**src/rtl/axis_frame_arbiter.sv**
```systemverilog
// Packet-atomic round-robin arbiter: N_CH byte-wide AXI4-Stream sources share one registered output to the framer.
// Optional FRAME_ARB_ID_BYTE_EN prefixes every forwarded packet with a byte holding the granted channel number.
module axis_frame_arbiter #(
  parameter int  N_CH  = 4,
  parameter int  CNT_W = 16,
  localparam int CH_W  = (N_CH > 1) ? $clog2(N_CH) : 1
) (
  input  logic              aclk,
  input  logic              aresetn,
  input  logic [N_CH-1:0]   target_tvalid,
  output logic [N_CH-1:0]   target_tready,
  input  logic [N_CH*8-1:0] target_tdata,
  input  logic [N_CH-1:0]   target_tlast,
  output logic              initiator_tvalid,
  input  logic              initiator_tready,
  output logic [7:0]        initiator_tdata,
  output logic              initiator_tlast,
  output logic [CH_W-1:0]   grant_id,
  output logic              busy,
  output logic [CNT_W-1:0]  pkt_count
);

`ifdef FRAME_ARB_ID_BYTE_EN
  typedef enum logic [1:0] {IDLE, HEADER, PASS} state_t;
`else
  typedef enum logic [1:0] {IDLE, PASS} state_t;
`endif

  state_t          state, state_nxt;
  logic [CH_W-1:0] grant_nxt;
  logic [CH_W-1:0] hit_id;
  logic            hit;
  int              idx;
  logic            free;
  logic            src_vld, src_last;
  logic [7:0]      src_dat;
  logic            load, load_last, cnt_inc;
  logic [7:0]      load_dat;

  // The output register may take a new beat when empty or being drained this cycle.
  assign free = !initiator_tvalid || initiator_tready;
  assign busy = (state != IDLE);

  always_comb begin
    src_vld  = 1'b0;
    src_dat  = '0;
    src_last = 1'b0;
    for (int c = 0; c < N_CH; c++) begin
      if (grant_id == CH_W'(c)) begin
        src_vld  = target_tvalid[c];
        src_dat  = target_tdata[c*8 +: 8];
        src_last = target_tlast[c];
      end
    end
  end

  // Rotating priority: the channel after the last grant is searched first.
  always_comb begin
    hit    = 1'b0;
    hit_id = grant_id;
    idx    = 0;
    for (int i = 1; i <= N_CH; i++) begin
      idx = (int'(grant_id) + i) % N_CH;
      if (!hit && target_tvalid[CH_W'(idx)]) begin
        hit    = 1'b1;
        hit_id = CH_W'(idx);
      end
    end
  end

  always_comb begin
    state_nxt     = state;
    grant_nxt     = grant_id;
    target_tready = '0;
    load          = 1'b0;
    load_dat      = src_dat;
    load_last     = src_last;
    cnt_inc       = 1'b0;
    case (state)
      IDLE: begin
        if (hit) begin
          grant_nxt = hit_id;
`ifdef FRAME_ARB_ID_BYTE_EN
          state_nxt = HEADER;
`else
          state_nxt = PASS;
`endif
        end
      end
`ifdef FRAME_ARB_ID_BYTE_EN
      HEADER: begin
        if (free) begin
          load      = 1'b1;
          load_dat  = 8'(grant_id);
          load_last = 1'b0;
          state_nxt = PASS;
        end
      end
`endif
      PASS: begin
        for (int c = 0; c < N_CH; c++) begin
          target_tready[c] = free && (grant_id == CH_W'(c));
        end
        if (free && src_vld) begin
          load = 1'b1;
          if (src_last) begin
            cnt_inc   = 1'b1;
            state_nxt = IDLE;
          end
        end
      end
      default: state_nxt = IDLE;
    endcase
  end

  always_ff @(posedge aclk or negedge aresetn) begin
    if (!aresetn) begin
      state            <= IDLE;
      grant_id         <= CH_W'(N_CH - 1);
      initiator_tvalid <= 1'b0;
      initiator_tdata  <= '0;
      initiator_tlast  <= 1'b0;
      pkt_count        <= '0;
    end else begin
      state    <= state_nxt;
      grant_id <= grant_nxt;
      if (load) begin
        initiator_tvalid <= 1'b1;
        initiator_tdata  <= load_dat;
        initiator_tlast  <= load_last;
      end else if (initiator_tready) begin
        initiator_tvalid <= 1'b0;
      end
      if (cnt_inc) pkt_count <= pkt_count + CNT_W'(1);
    end
  end

endmodule
```
**config.mk**
```make
export PLATFORM = asap7
export DESIGN_NAME = axis_frame_arbiter
export DESIGN_NICKNAME = d
export VERILOG_FILES = /design/src/rtl/axis_frame_arbiter.sv
export SDC_FILE = /design/constraint.sdc
export NUM_CORES = 1
export LEC_CHECK = 0
export BUFFER_PORTS_ARGS = -buffer_cell BUFx2_ASAP7_75t_R
export CELL_PAD_IN_SITES_DETAIL_PLACEMENT = 1
export CELL_PAD_IN_SITES_GLOBAL_PLACEMENT = 1
export CORE_ASPECT_RATIO = 1.25
export CORE_UTILIZATION = 42
export CORNER = TC
export CTS_BUF_LIST = BUFx16f_ASAP7_75t_R
export DETAILED_ROUTE_END_ITERATION = 16
export MAX_ROUTING_LAYER = M5
export PLACE_DENSITY_LB_ADDON = 0.1
export SYNTH_ARGS = -nofsm -noshare
export SYNTH_HDL_FRONTEND = slang
export SYNTH_SLANG_ARGS = --single-unit
export TNS_END_PERCENT = 100
```
**constraint.sdc**
```tcl
# times in ps, capacitances in fF
create_clock -name aclk -period 420 [get_ports aclk]
set_clock_uncertainty 5 [all_clocks]
set_input_delay 42 -clock aclk [delete_from_list [all_inputs] [get_ports aclk]]
set_output_delay 42 -clock aclk [all_outputs]
set_load 1 [all_outputs]
```
# Yosys cells after proc, flatten, opt, wreduce, memory -nomap -nowiden
# Cells that the tools add are included.
word_totals:
  regBits: 30
  inputBits: 43
  output_inout_bits: 33
  elab_cells: 86
op_classes:
  n_addsub: 5
  order_cmp: 4
  eq_ne: 7
  n_mux: 44
  reduce_logical: 20
ops:
  columns: ["op", "n"]
  rows:
  - ["two-way mux 8 bit", 4]
  - ["two-way mux 1 bit", 27]
  - ["adder 16 x 1 -> 16 bit (second input constant)", 1]
  - ["less-than comparator 2 x 4 -> 1 bit (second input constant)", 4]
  - ["two-way mux 2 bit", 7]
  - ["binary-select mux 1 bit (select 2 bit)", 4]
  - ["logical AND 1 bit", 8]
  - ["inequality test 2 bit (second input constant)", 3]
  - ["AND reduction 3 bit", 2]
  - ["adder 2 x 1 -> 2 bit (second input constant)", 2]
  - ["adder 2 bit (second input constant)", 2]
  - ["equality test 2 x 1 -> 1 bit (second input constant)", 2]
  - ["equality test 2 bit (second input constant)", 2]
  - ["logical NOT 1 bit", 4]
  - ["logical NOT 2 bit", 2]
  - ["two-way mux 4 bit", 1]
  - ["case mux 2 bit (2 select lines)", 1]
  - ["nonzero test 2 bit", 2]
  - ["nonzero test 4 bit", 1]
  - ["logical OR 1 bit", 1]

# Longest topological paths before layout
# Gate-level depths: netlist of run 1.
logic_depth:
  ltp_word: 16
  mapped_depth: 8
  ltp_nobuf: 5

# Worst setup path before layout of run 1
# OpenSTA, ideal clock, no wires.
synth_path:
  path_type: "reg-to-reg"
  start: "reg grant_id[0]"
  end: "reg pkt_count[4]"
  setup_time_ps: 24.9
  t_arrival_ps: 270.5
  t_required_ps: 390.1
  slack_ps: 119.6
  stages_incl_launch_ff: 8
  path_buffers: 3
  synth_period_minus_slack_ps: 300.4
  path_cell_list: "DFFASRHQNx1 BUFx6f BUFx12f OA211x2 OR5x1 BUFx6f OR5x1 XNOR2x1"
synth_via:
  elab_chain_len: 8
  elab_cells_between_ends: 16
  classes_between: "3 x eq/ne; 11 x mux; 2 x reduce/logical"
synth_rtl:
  columns: ["item", "line_no", "rtl"]
  rows:
  - ["start, declared", "18", "output logic [CH_W-1:0] grant_id,"]
  - ["start signal, assigned", "119", "grant_id <= CH_W'(N_CH - 1);"]
  - ["start signal, assigned", "126", "grant_id <= grant_nxt;"]
  - ["logical NOT 2 bit", "49", "if (grant_id == CH_W'(c)) begin"]
  - ["two-way mux 1 bit (4 in a row)", "49", null]
  - ["two-way mux 1 bit or logical AND 1 bit (tied branches)", "106, 104", null]
  - ["two-way mux 1 bit (*)", "104", "if (free && src_vld) begin"]
  - ["two-way mux 1 bit (*)", "79", "case (state)"]
  - ["end signal, assigned", "134", "if (cnt_inc) pkt_count <= pkt_count + CNT_W'(1);"]
  - ["end, declared", "20", "output logic [CNT_W-1:0] pkt_count"]
# Every way passes the cells marked *; elsewhere a longest branch is shown, timed or not.
# A chain may end at the register's enable or synchronous reset.

# Worst setup path after layout of run 1
layout_path:
  start: "reg grant_id[0]"
  end: "reg pkt_count[12]"
# The elaborated chain is that of the path after synthesis.

==> results of run 1 <==
-- power by group --
part | internal (mW) | switching, mW
Sequential | 0.129 | 0.0359
Combinational | 0.148 | 0.146
Clock | 0.0829 | 0.0353
Total | 0.361 | 0.217
-- Yosys cell counts, drive strengths merged --
cell,instances
AND2,3
OR4,7
AND3,3
DFFASRHQN,29
OA31,1
OR3,20
OR2,4
AOI21,1
AO21,2
OAI21,12
OA21,5
XNOR2,15
BUF,14
TIEHI,1
INV,51
OA211,24
NAND2,20
OR5,7
OAI22,1
NOR2,4
-- flip-flops by register name (all words and copies together), names as in the netlist --
name              flops
pkt_count            16
initiator_tdata       8
grant_id              2
initiator_tlast       1
initiator_tvalid      1
state                 1
-- worst min path at each step --
| stage | startpoint | endpoint | slack [ps] | depth (start not counted) |
|---|---|---|---|---|
| after global routing | aresetn | pkt_count[0] | 23 | 1 |
| after CTS | aresetn | pkt_count[0] | 21 | 1 |
| after floorplan | aresetn | grant_id[0] | 10 | 0 |
| final | aresetn | pkt_count[0] | 19 | 1 |
| after detailed placement | initiator_tdata[2] | initiator_tdata[2] | 52 | 1 |
| after global placement | initiator_tdata[3] | initiator_tdata[3] | 52 | 1 |
-- worst register-to-register path: stages (launching register included) --
cell,delay [ps]
DFFASRHQNx1,107
NAND2x1,22
OA211x2,44
OR3x1,74
OR5x1,66
XNOR2x2,31
-- routing by layer --
layer | vias to the layer above | GRT usage [%] | routed length, µm
M1 | 899 | - | -
M2 | 1185 | 14.9 | 231
M3 | 125 | 14.4 | 277
M4 | 35 | 3.19 | 59
M5 | 0 | 3.61 | 36
M6 | 0 | - | 0
M7 | - | - | 0
-- cell families after synthesis --
kind of cell / share of synthesized area [%]
AO/OA/AOI/OAI: 18.7
XOR/XNOR: 8.46
buffers and inverters: 12.8
flip-flops: 38.2
other: 0.152
AND/OR/NAND/NOR: 21.7
-- area by class of cell --
| cell class | instances | share of cell area [%] |
|---|---|---|
| Inverter | 51 | 5.93 |
| Tie cell | 29 | 3.35 |
| Clock buffer | 5 | 4.24 |
| Sequential cell | 29 | 29.1 |
| Clock inverter | 2 | 0.270 |
| Multi-Input combinational cell | 129 | 37.1 |
| Tap cell | 66 | 5.09 |
| Timing Repair Buffer | 77 | 14.9 |
==> results.md, run 1 <==
* Status: completed
* CP max stage delay at 107 ps
* Cell Pwr Density at 15300 nW/µm²
* Final Cell Area at 37.8 µm²
* Maxcap violations at 0
* Top achievable clock speed at 2720 MHz
* Top post-synthesis cells by area: DFFASRHQNx1 38%, OA211x2 9.7%, INVx1 7.6%
* Worst-Margin Slew at 135 ps
* Worst R2R Start: grant_id[0]
* CTS tree: built
* CP Launch Type: flop
* Final Slew Violations at 0
* Setup tns final at 0 ps
* WS Path Type: flop to flop
* Cts hold-fix bufs at 0
* WL/cell at 1.56 µm
* R2R depth at 5
* Most frequent cells in the layout: 75 x BUFx2, 51 x INVx1, 29 x DFFASRHQNx1, 29 x TIEHIx1, 24 x OA211x2
* Row count at 33
* Fraction of layout cells with a size suffix above 1 at 41.6%
* Hold Crit Class: primary input to asynchronous set/reset pin
* Crit end category: flop
* Largest net degree at the start of global routing at 37
* Bufs on Longest Clock Path at 2
* Post-Route WL at 605 µm
* Port bufs at 75
* Top cell family by delay on the critical path: simple AND/OR/NAND/NOR gates
* Worst-Skew Late Latency at 39 ps
* Core Util, Final at 57.8%
* Largest area contributor in the netlist: DFFASRHQNx1
* Residual DRC at 0
* TritonCTS Buffers at 5
* Antenna cell count at 0
* Cells along the critical path: NAND2x1 > OA211x2 > OR3x1 > OR5x1 > XNOR2x2
* Commonest non-fill, non-tap cell in the layout: BUFx2
* Final hold vios at 0
* Die Wd at 9.40 µm
* Final GP Congestion at approximately 0.55
* Area Overhead vs Synth at 31.5%
* CTS H-tree lvls at 2
* R2R Path End: pkt_count[12]
* Area after DPL at 36.1 µm²
* Critical path peak fanout at 18
* Vias at roughly 2200
* Seq cells post-synth at 29
* Finished Layout Cells at 388
* Arr. time, crit path at 383 ps
* Avg Vias per Cell at 5.78
* Fillers at roughly 520
* Critical Path End: pkt_count[12]
* Overall die height at 11.3 µm
* Final setup margin at 52.8 ps
* Sequential area share after synthesis at 38.2%
* Unique masters post-synth at 26
* Area of the mapped netlist at 28.8 µm²
* Cts repair resizes at 0
* Share of the clock period used by the worst path at 87.4%
* Average size of a mapped cell at between 0.1 and 0.15 µm²
* I/O Pins at 76
* Peak supply drop at between 0.003 and 0.004 V
* Hold WS at 18.8 ps
* Crit path buffers/inverters at 0
* Post CTS Setup Buffer Count at 0
* Min cycle time layout at 367 ps
* Drt pass-1 iters at 4
* WP data required at 435 ps
* Final setup violation count at 0
* DP Cell Count at about 380
* Mapped Cells at 224
* Leakage at 25.4 nW
* Total chip power at 0.578 mW
* CP max-delay cell: DFFASRHQNx1
* Reg area at 11.0 µm²
* Warnings from Yosys at 1
* Core area at around 65 µm²
* Nets at 365
* RSZ-0062 raised after global routing: false
* Root buf cell: BUFx16f
* CP Depth at 5
* First-pass GRT wire length at about 1000 µm
* Initial detailed-routing violation count at 39
* Reg2Reg Setup Slack at 53 ps
* GRT Residual Overflow at 0
* Pre-CTS WS at 59.8 ps
* Final HPWL DP at 487 µm
* Multi-input gate area at 14.1 µm²
* Clock Pin Slew Worst Setup and Hold Paths at 9 ps
* Global Route Usage Sum at 9.58%
* Post-route ant nets at 0
* Clk sinks at 29
* Initial Utilization at 44.0%
* Worst slew margin at 58.0%
* Crit path from: grant_id[0]
* Number of global-route vias before repair at 2295
* Share of the synthesized area in the top cell type at between 30% and 40%
* Die area at 106 µm²
(Power assumes the default switching activity.)
==> run 2, diff against run 1 <==
==> constraint.sdc (replaced) <==
# times in ps, capacitances in fF
create_clock -name aclk -period 420 [get_ports aclk]
set_clock_uncertainty 5 [all_clocks]
set_input_delay 21 -clock aclk [delete_from_list [all_inputs] [get_ports aclk]]
set_output_delay 21 -clock aclk [all_outputs]
set_load 1 [all_outputs]
==> run 2 against run 1 <==
Cell count rose by 0.26%; global-route usage about the same; via count grew 0.22%; die area is the same; first-iteration DRC count down 18%; wire length up 0.17%; power about the same; sequential share of layout area is 0.056 points lower; worst setup slack about the same; design area increased by 0.19%; clock-buffer cell count unchanged; critical path type unchanged; critical endpoint is now pkt_count[15]; highest routed layer unchanged.
==> results.md, run 2 (synthesis gave the netlist of run 1 again) <==
* Status: completed (unchanged)
* Commonest non-fill, non-tap cell in the layout: BUFx2 (unchanged)
* R2R Path End: pkt_count[15] (was pkt_count[12])
* Clk pwr share at 20.5% (about the same)
* RSZ-0062 raised after global routing: false (unchanged)
* Residual DRC at 0 (unchanged)
* First-pass GRT wire length at 1000 µm (about the same)
* Leakage at 25.5 nW (was 25.4 nW)
* Sequential power share at 28.6% (about the same)
* Comb pwr share at 51.0% (about the same)
* Hold Crit Class: primary input to asynchronous set/reset pin (unchanged)
* Reg area at 11.0 µm² (unchanged)
* Root buf cell: BUFx16f (unchanged)
* Fraction of layout cells with a size suffix above 1 at 41.8% (was 41.6%)
* Critical path peak fanout at 18 (unchanged)
* Reg2Reg Setup Slack at 53 ps (about the same)
* Drt pass-1 iters at 4 (unchanged)
* DP Cell Count at 381 (unchanged)
* CTS H-tree lvls at 2 (unchanged)
* WL/cell at 1.56 µm (about the same)
* Total chip power at 0.578 mW (about the same)
* Routed wl M3 at 277 µm (unchanged)
* Worst R2R Start: grant_id[0] (unchanged)
* R2R depth at 5 (unchanged)
* Final setup violation count at 0 (unchanged)
* Row count at 33 (unchanged)
* M4 routed WL at 62 µm (was 59 µm)
* Top achievable clock speed at 2720 MHz (about the same)
* Initial Utilization at 44.0% (unchanged)
* Vias at 2249 (was 2244)
* Setup tns final at 0 ps (unchanged)
* Overall die height at 11.3 µm (unchanged)
* Reg with most FFs: pkt_count (unchanged)
* Area Overhead vs Synth at 31.8% (was 31.5%)
* Multi-input gate area at 14.1 µm² (unchanged)
* Area after DPL at 36.1 µm² (unchanged)
* Share of the clock period used by the worst path at 87.4% (about the same)
* Finished Layout Cells at 389 (was 388)
* WS Path Type: flop to flop (unchanged)
* Peak supply drop at 0.00337 V (about the same)
* Final Cell Area at 37.9 µm² (was 37.8 µm²)
* Max FFs per register at 16 (unchanged)
* Largest net degree at the start of global routing at 37 (unchanged)
* Min cycle time layout at 367 ps (about the same)
* Clk sinks at 29 (unchanged)
* Global Route Usage Sum at 9.60% (was 9.58%)
* DR top layer: M5 (unchanged)
* Worst-Skew Late Latency at 39 ps (about the same)
* CP Launch Type: flop (unchanged)
* CTS tree: built (unchanged)
* Post-Route WL at 606 µm (was 605 µm)
* Final HPWL DP at 487 µm (unchanged)
* Number of global-route vias before repair at 2301 (was 2295)
* Cts repair resizes at 0 (unchanged)
* GRT Residual Overflow at 0 (unchanged)
* Int Pwr at 0.361 mW (about the same)
* Arr. time, crit path at 383 ps (about the same)
* Most frequent cells in the layout: 76 x BUFx2, 51 x INVx1, 29 x DFFASRHQNx1, 29 x TIEHIx1, 24 x OA211x2 (was 75 x BUFx2, 51 x INVx1, 29 x DFFASRHQNx1, 29 x TIEHIx1, 24 x OA211x2)
* Die Wd at 9.40 µm (unchanged)
* Switch Pwr at 0.218 mW (was 0.217 mW)
* Nets at 366 (was 365)
* Final GP Congestion at 0.549 (unchanged)
* Port bufs at 75 (unchanged)
* Worst-Margin Slew at 130 ps (was 135 ps)
* Worst slew margin at 59.3% (was 58.0%)
* I/O Pins at 76 (unchanged)
* Avg Vias per Cell at 5.78 (about the same)
* Core area at 65.4 µm² (unchanged)
* Maxcap violations at 0 (unchanged)
* Antenna cell count at 0 (unchanged)
* Largest regs: pkt_count (16), initiator_tdata (8), grant_id (2) (unchanged)
* Clock Pin Slew Worst Setup and Hold Paths at 9 ps (about the same)
* Crit end category: flop (unchanged)
* Initial detailed-routing violation count at 32 (was 39)
* Post-route ant nets at 0 (unchanged)
* Sw Ratio at 37.6% (about the same)
* Final hold vios at 0 (unchanged)
* Die area at 106 µm² (unchanged)
* WP data required at 435 ps (about the same)
* Final Slew Violations at 0 (unchanged)
* Fillers at 520 (was 518)
* Cell Pwr Density at 15300 nW/µm² (about the same)
* TritonCTS Buffers at 5 (unchanged)
* M2 WL at 230 µm (was 231 µm)
* Bufs on Longest Clock Path at 2 (unchanged)
==> run 2: layout make-up <==
cell class | count | share of cell area (%)
flip-flops and latches | 29 | 29.0
tie cells | 29 | 3.35
clock buffers | 5 | 4.23
multi-input cells | 129 | 37.1
repair buffers | 78 | 15.1
inverters | 51 | 5.92
well taps | 66 | 5.08
clock inverters | 2 | 0.269
==> run 2: critical path: stages, from the launching register on <==
cell	delay, ps
DFFASRHQNx1	107
NAND2x1	21
OA211x2	44
OR3x1	74
OR5x1	61
XNOR2x2	31
==> run 2: how the worst max path moves through the flow <==
stage	from	endpoint	slack, ps	cells after the start
floorplan	grant_id[0]	pkt_count[4]	120	7
global placement	grant_id[0]	pkt_count[9]	65	5
detailed placement	grant_id[0]	pkt_count[9]	60	5
CTS	grant_id[0]	pkt_count[9]	57	5
global route	grant_id[0]	pkt_count[9]	44	5
finish	grant_id[0]	pkt_count[15]	53	5
==> run 2: power groups by stage <==
stage / registers [mW] / logic, mW / clock network (mW)
floorplan: 0.156 / 0.260 / 0
global placement: 0.166 / 0.295 / 0
detailed placement: 0.167 / 0.297 / 0
CTS: 0.166 / 0.298 / 0.119
global route: 0.169 / 0.312 / 0.123
finish: 0.165 / 0.295 / 0.118
==> run 2: stage by stage <==
| step | util (%) | hold WS [ps] | setup WS, ps |
|---|---|---|---|
| 2_1_floorplan | - | -10.7 | 120 |
| 3_3_place_gp | 55.2 | 43.0 | 64.6 |
| 3_5_place_dp | 55.2 | 42.4 | 59.8 |
| 4_1_cts | 57.9 | 15.2 | 57.2 |
| 5_1_grt | 57.9 | 17.1 | 44.2 |
| 6_report | 57.9 | 14.1 | 52.8 |
==> run 2: metal layers <==
metal	GRT usage, %	vias to the layer above
M7	-	-
M6	-	0
M5	3.61	0
M4	3.19	35
M3	14.5	133
M2	14.9	1180
M1	-	901
==> run 2: repair_timing <==
action                    4_1_cts  5_1_grt
setup buffers                   0        0
hold endpoints to repair        1        0
hold buffers                    1        0
==> run 3, diff against run 2 <==
CELL_PAD_IN_SITES_DETAIL_PLACEMENT = 0   (was 1)
CELL_PAD_IN_SITES_GLOBAL_PLACEMENT = 2   (was 1)
CORE_UTILIZATION = 34   (was 42)
==> run 3 against run 2 <==
The flow now finishes with violations (negative hold slack); cell count grew 2.1%; die area grew 19%; power increased by 0.31%; first-iteration DRC count is 9.4% lower.
==> results.md, run 3 (synthesis gave the netlist of run 1 again) <==
* Status: finished, violations left (was completed)
* Violated checks: negative hold slack
* Final Cell Area at 38.1 µm² (was 37.9 µm²)
* Area after DPL at 36.4 µm² (was 36.1 µm²)
* Area Overhead vs Synth at 32.6% (was 31.8%)
* RSZ-0062 raised after global routing: false (unchanged)
* Reg2Reg Setup Slack at 54 ps (was 53 ps)
* WL/cell at 1.51 µm (was 1.56 µm)
* Die Wd at 10.2 µm (was 9.40 µm)
* Share of the clock period used by the worst path at 87.2% (was 87.4%)
* Maxcap violations at 0 (unchanged)
* Avg Vias per Cell at 5.67 (was 5.78)
* Crit end category: flop (unchanged)
* Antenna cell count at 0 (unchanged)
* Nets at 365 (was 366)
* TritonCTS Buffers at 5 (unchanged)
* Core Util, Final at 46.8% (was 57.9%)
* GRT Residual Overflow at 0 (unchanged)
* Final GP Congestion at 0.551 (was 0.549)
* Number of global-route vias before repair at 2269 (was 2301)
* Setup tns final at 0 ps (unchanged)
* Worst R2R Start: grant_id[0] (unchanged)
* Cts repair resizes at 0 (unchanged)
* Critical path peak fanout at 18 (unchanged)
* Cts hold-fix bufs at 0 (was 1)
* Leakage at 25.5 nW (about the same)
* Final HPWL DP at 471 µm (was 487 µm)
* Most frequent cells in the layout: 75 x BUFx2, 50 x INVx1, 29 x DFFASRHQNx1, 29 x TIEHIx1, 24 x OA211x2 (was 76 x BUFx2, 51 x INVx1, 29 x DFFASRHQNx1, 29 x TIEHIx1, 24 x OA211x2)
* Hold WS at -0.945 ps (was 14.1 ps)
* Vias at 2252 (was 2249)
* I/O Pins at 76 (unchanged)
* WS Path Type: flop to flop (unchanged)
* Final Slew Violations at 0 (unchanged)
* Row count at 37 (was 33)
* Post-route ant nets at 0 (unchanged)
* CTS H-tree lvls at 2 (unchanged)
* CP Launch Type: flop (unchanged)
* Worst-Margin Slew at 139 ps (was 130 ps)
* Core area at 81.5 µm² (was 65.4 µm²)
* Initial Utilization at 35.3% (was 44.0%)
* Residual DRC at 0 (unchanged)
* First-pass GRT wire length at 999 µm (was 1000 µm)
* CP max-delay cell: DFFASRHQNx1 (unchanged)
* Fraction of layout cells with a size suffix above 1 at 42.1% (was 41.8%)
* Top cell family by delay on the critical path: simple AND/OR/NAND/NOR gates (unchanged)
* Peak supply drop at 0.00334 V (was 0.00337 V)
* Top achievable clock speed at 2730 MHz (was 2720 MHz)
* R2R depth at 5 (unchanged)
* Largest regs: pkt_count (16), initiator_tdata (8), grant_id (2) (unchanged)
* Bufs on Longest Clock Path at 2 (unchanged)
* Crit path buffers/inverters at 0 (unchanged)
* Final setup violation count at 0 (unchanged)
* Min cycle time layout at 366 ps (was 367 ps)
* Die area at 126 µm² (was 106 µm²)
* Worst-Skew Late Latency at 39 ps (about the same)
* Overall die height at 12.3 µm (was 11.3 µm)
* Total chip power at 0.580 mW (was 0.578 mW)
* Worst slew margin at 56.7% (was 59.3%)
* Max FFs per register at 16 (unchanged)
* Root buf cell: BUFx16f (unchanged)
* Global Route Usage Sum at 8.06% (was 9.60%)
* Post CTS Setup Buffer Count at 0 (unchanged)
* Clock Pin Slew Worst Setup and Hold Paths at 9 ps (about the same)
* R2R Path End: pkt_count[12] (was pkt_count[15])
* CP max stage delay at 107 ps (about the same)
* Hold Crit Class: primary input to asynchronous set/reset pin (unchanged)
* Commonest non-fill, non-tap cell in the layout: BUFx2 (unchanged)
* Final hold vios at 5 (was 0)
* Reg with most FFs: pkt_count (unchanged)
* Port bufs at 75 (unchanged)
* CTS tree: built (unchanged)
* Post-Route WL at 598 µm (was 606 µm)
* Cell Pwr Density at 15200 nW/µm² (was 15300 nW/µm²)
* WP data required at 435 ps (about the same)
* Initial detailed-routing violation count at 29 (was 32)
* Clk sinks at 29 (unchanged)
* Cells along the critical path: NAND2x1 > OA211x2 > OR3x1 > OR5x1 > XNOR2x2 (unchanged)
* Largest net degree at the start of global routing at 37 (unchanged)
* Arr. time, crit path at 382 ps (was 383 ps)
* Drt pass-1 iters at 2 (was 4)
[run 3: cell types whose count changed in the layout (fill, tap and decap cells not counted)]
cell and delta:
BUFx2 -1, INVx1 -1, INVx2 +2
[run 3: stage by stage]
stage / hold WS, ps / worst slack (ps) / cells
3_5_place_dp: 44.7 / 57.5 / 389
3_3_place_gp: 42.9 / 60.5 / 389
5_1_grt: 4.73 / 37.1 / 397
2_1_floorplan: -10.7 / 120 / 252
6_report: -0.945 / 53.8 / 397
4_1_cts: 1.70 / 53.8 / 397
[run 3: report_power, final]
part / internal, mW / switching, mW / leakage, nW
clock network: 0.0837 / 0.0375 / 2.71
logic: 0.148 / 0.146 / 17.6
registers: 0.129 / 0.0356 / 5.18
total: 0.361 / 0.219 / 25.5
[run 3: layout make-up]
class | count | area (µm²)
fill | 472 | 43.3
multi-input combinational | 129 | 14.1
sequential | 29 | 11.0
timing repair buffer | 77 | 5.64
inverter | 51 | 2.25
tap | 74 | 2.16
clock buffer | 5 | 1.60
tie | 29 | 1.27
clock inverter | 3 | 0.175
[run 3: how the worst max path moves through the flow]
stage,startpoint,endpoint,depth (start not counted)
floorplan,grant_id[0],pkt_count[4],7
global placement,grant_id[0],pkt_count[9],5
detailed placement,grant_id[0],pkt_count[15],5
CTS,grant_id[0],pkt_count[12],5
global route,grant_id[0],pkt_count[9],5
finish,grant_id[0],pkt_count[12],5
[run 3: routing by layer]
metal  global-route usage, %  vias to the layer above  wire length (µm)
M4                      1.80                       38                40
M5                      2.97                        0                36
M3                      11.7                      125               277
M1                         -                      900                 -
M7                         -                        -                 0
M6                         -                        0                 0
M2                      14.0                     1189               244
[run 3: worst reg2reg max path, stage delays in order (launching register included)]
cell	delay, ps
DFFASRHQNx1	107
NAND2x1	23
OA211x2	44
OR3x1	76
OR5x1	63
XNOR2x2	31
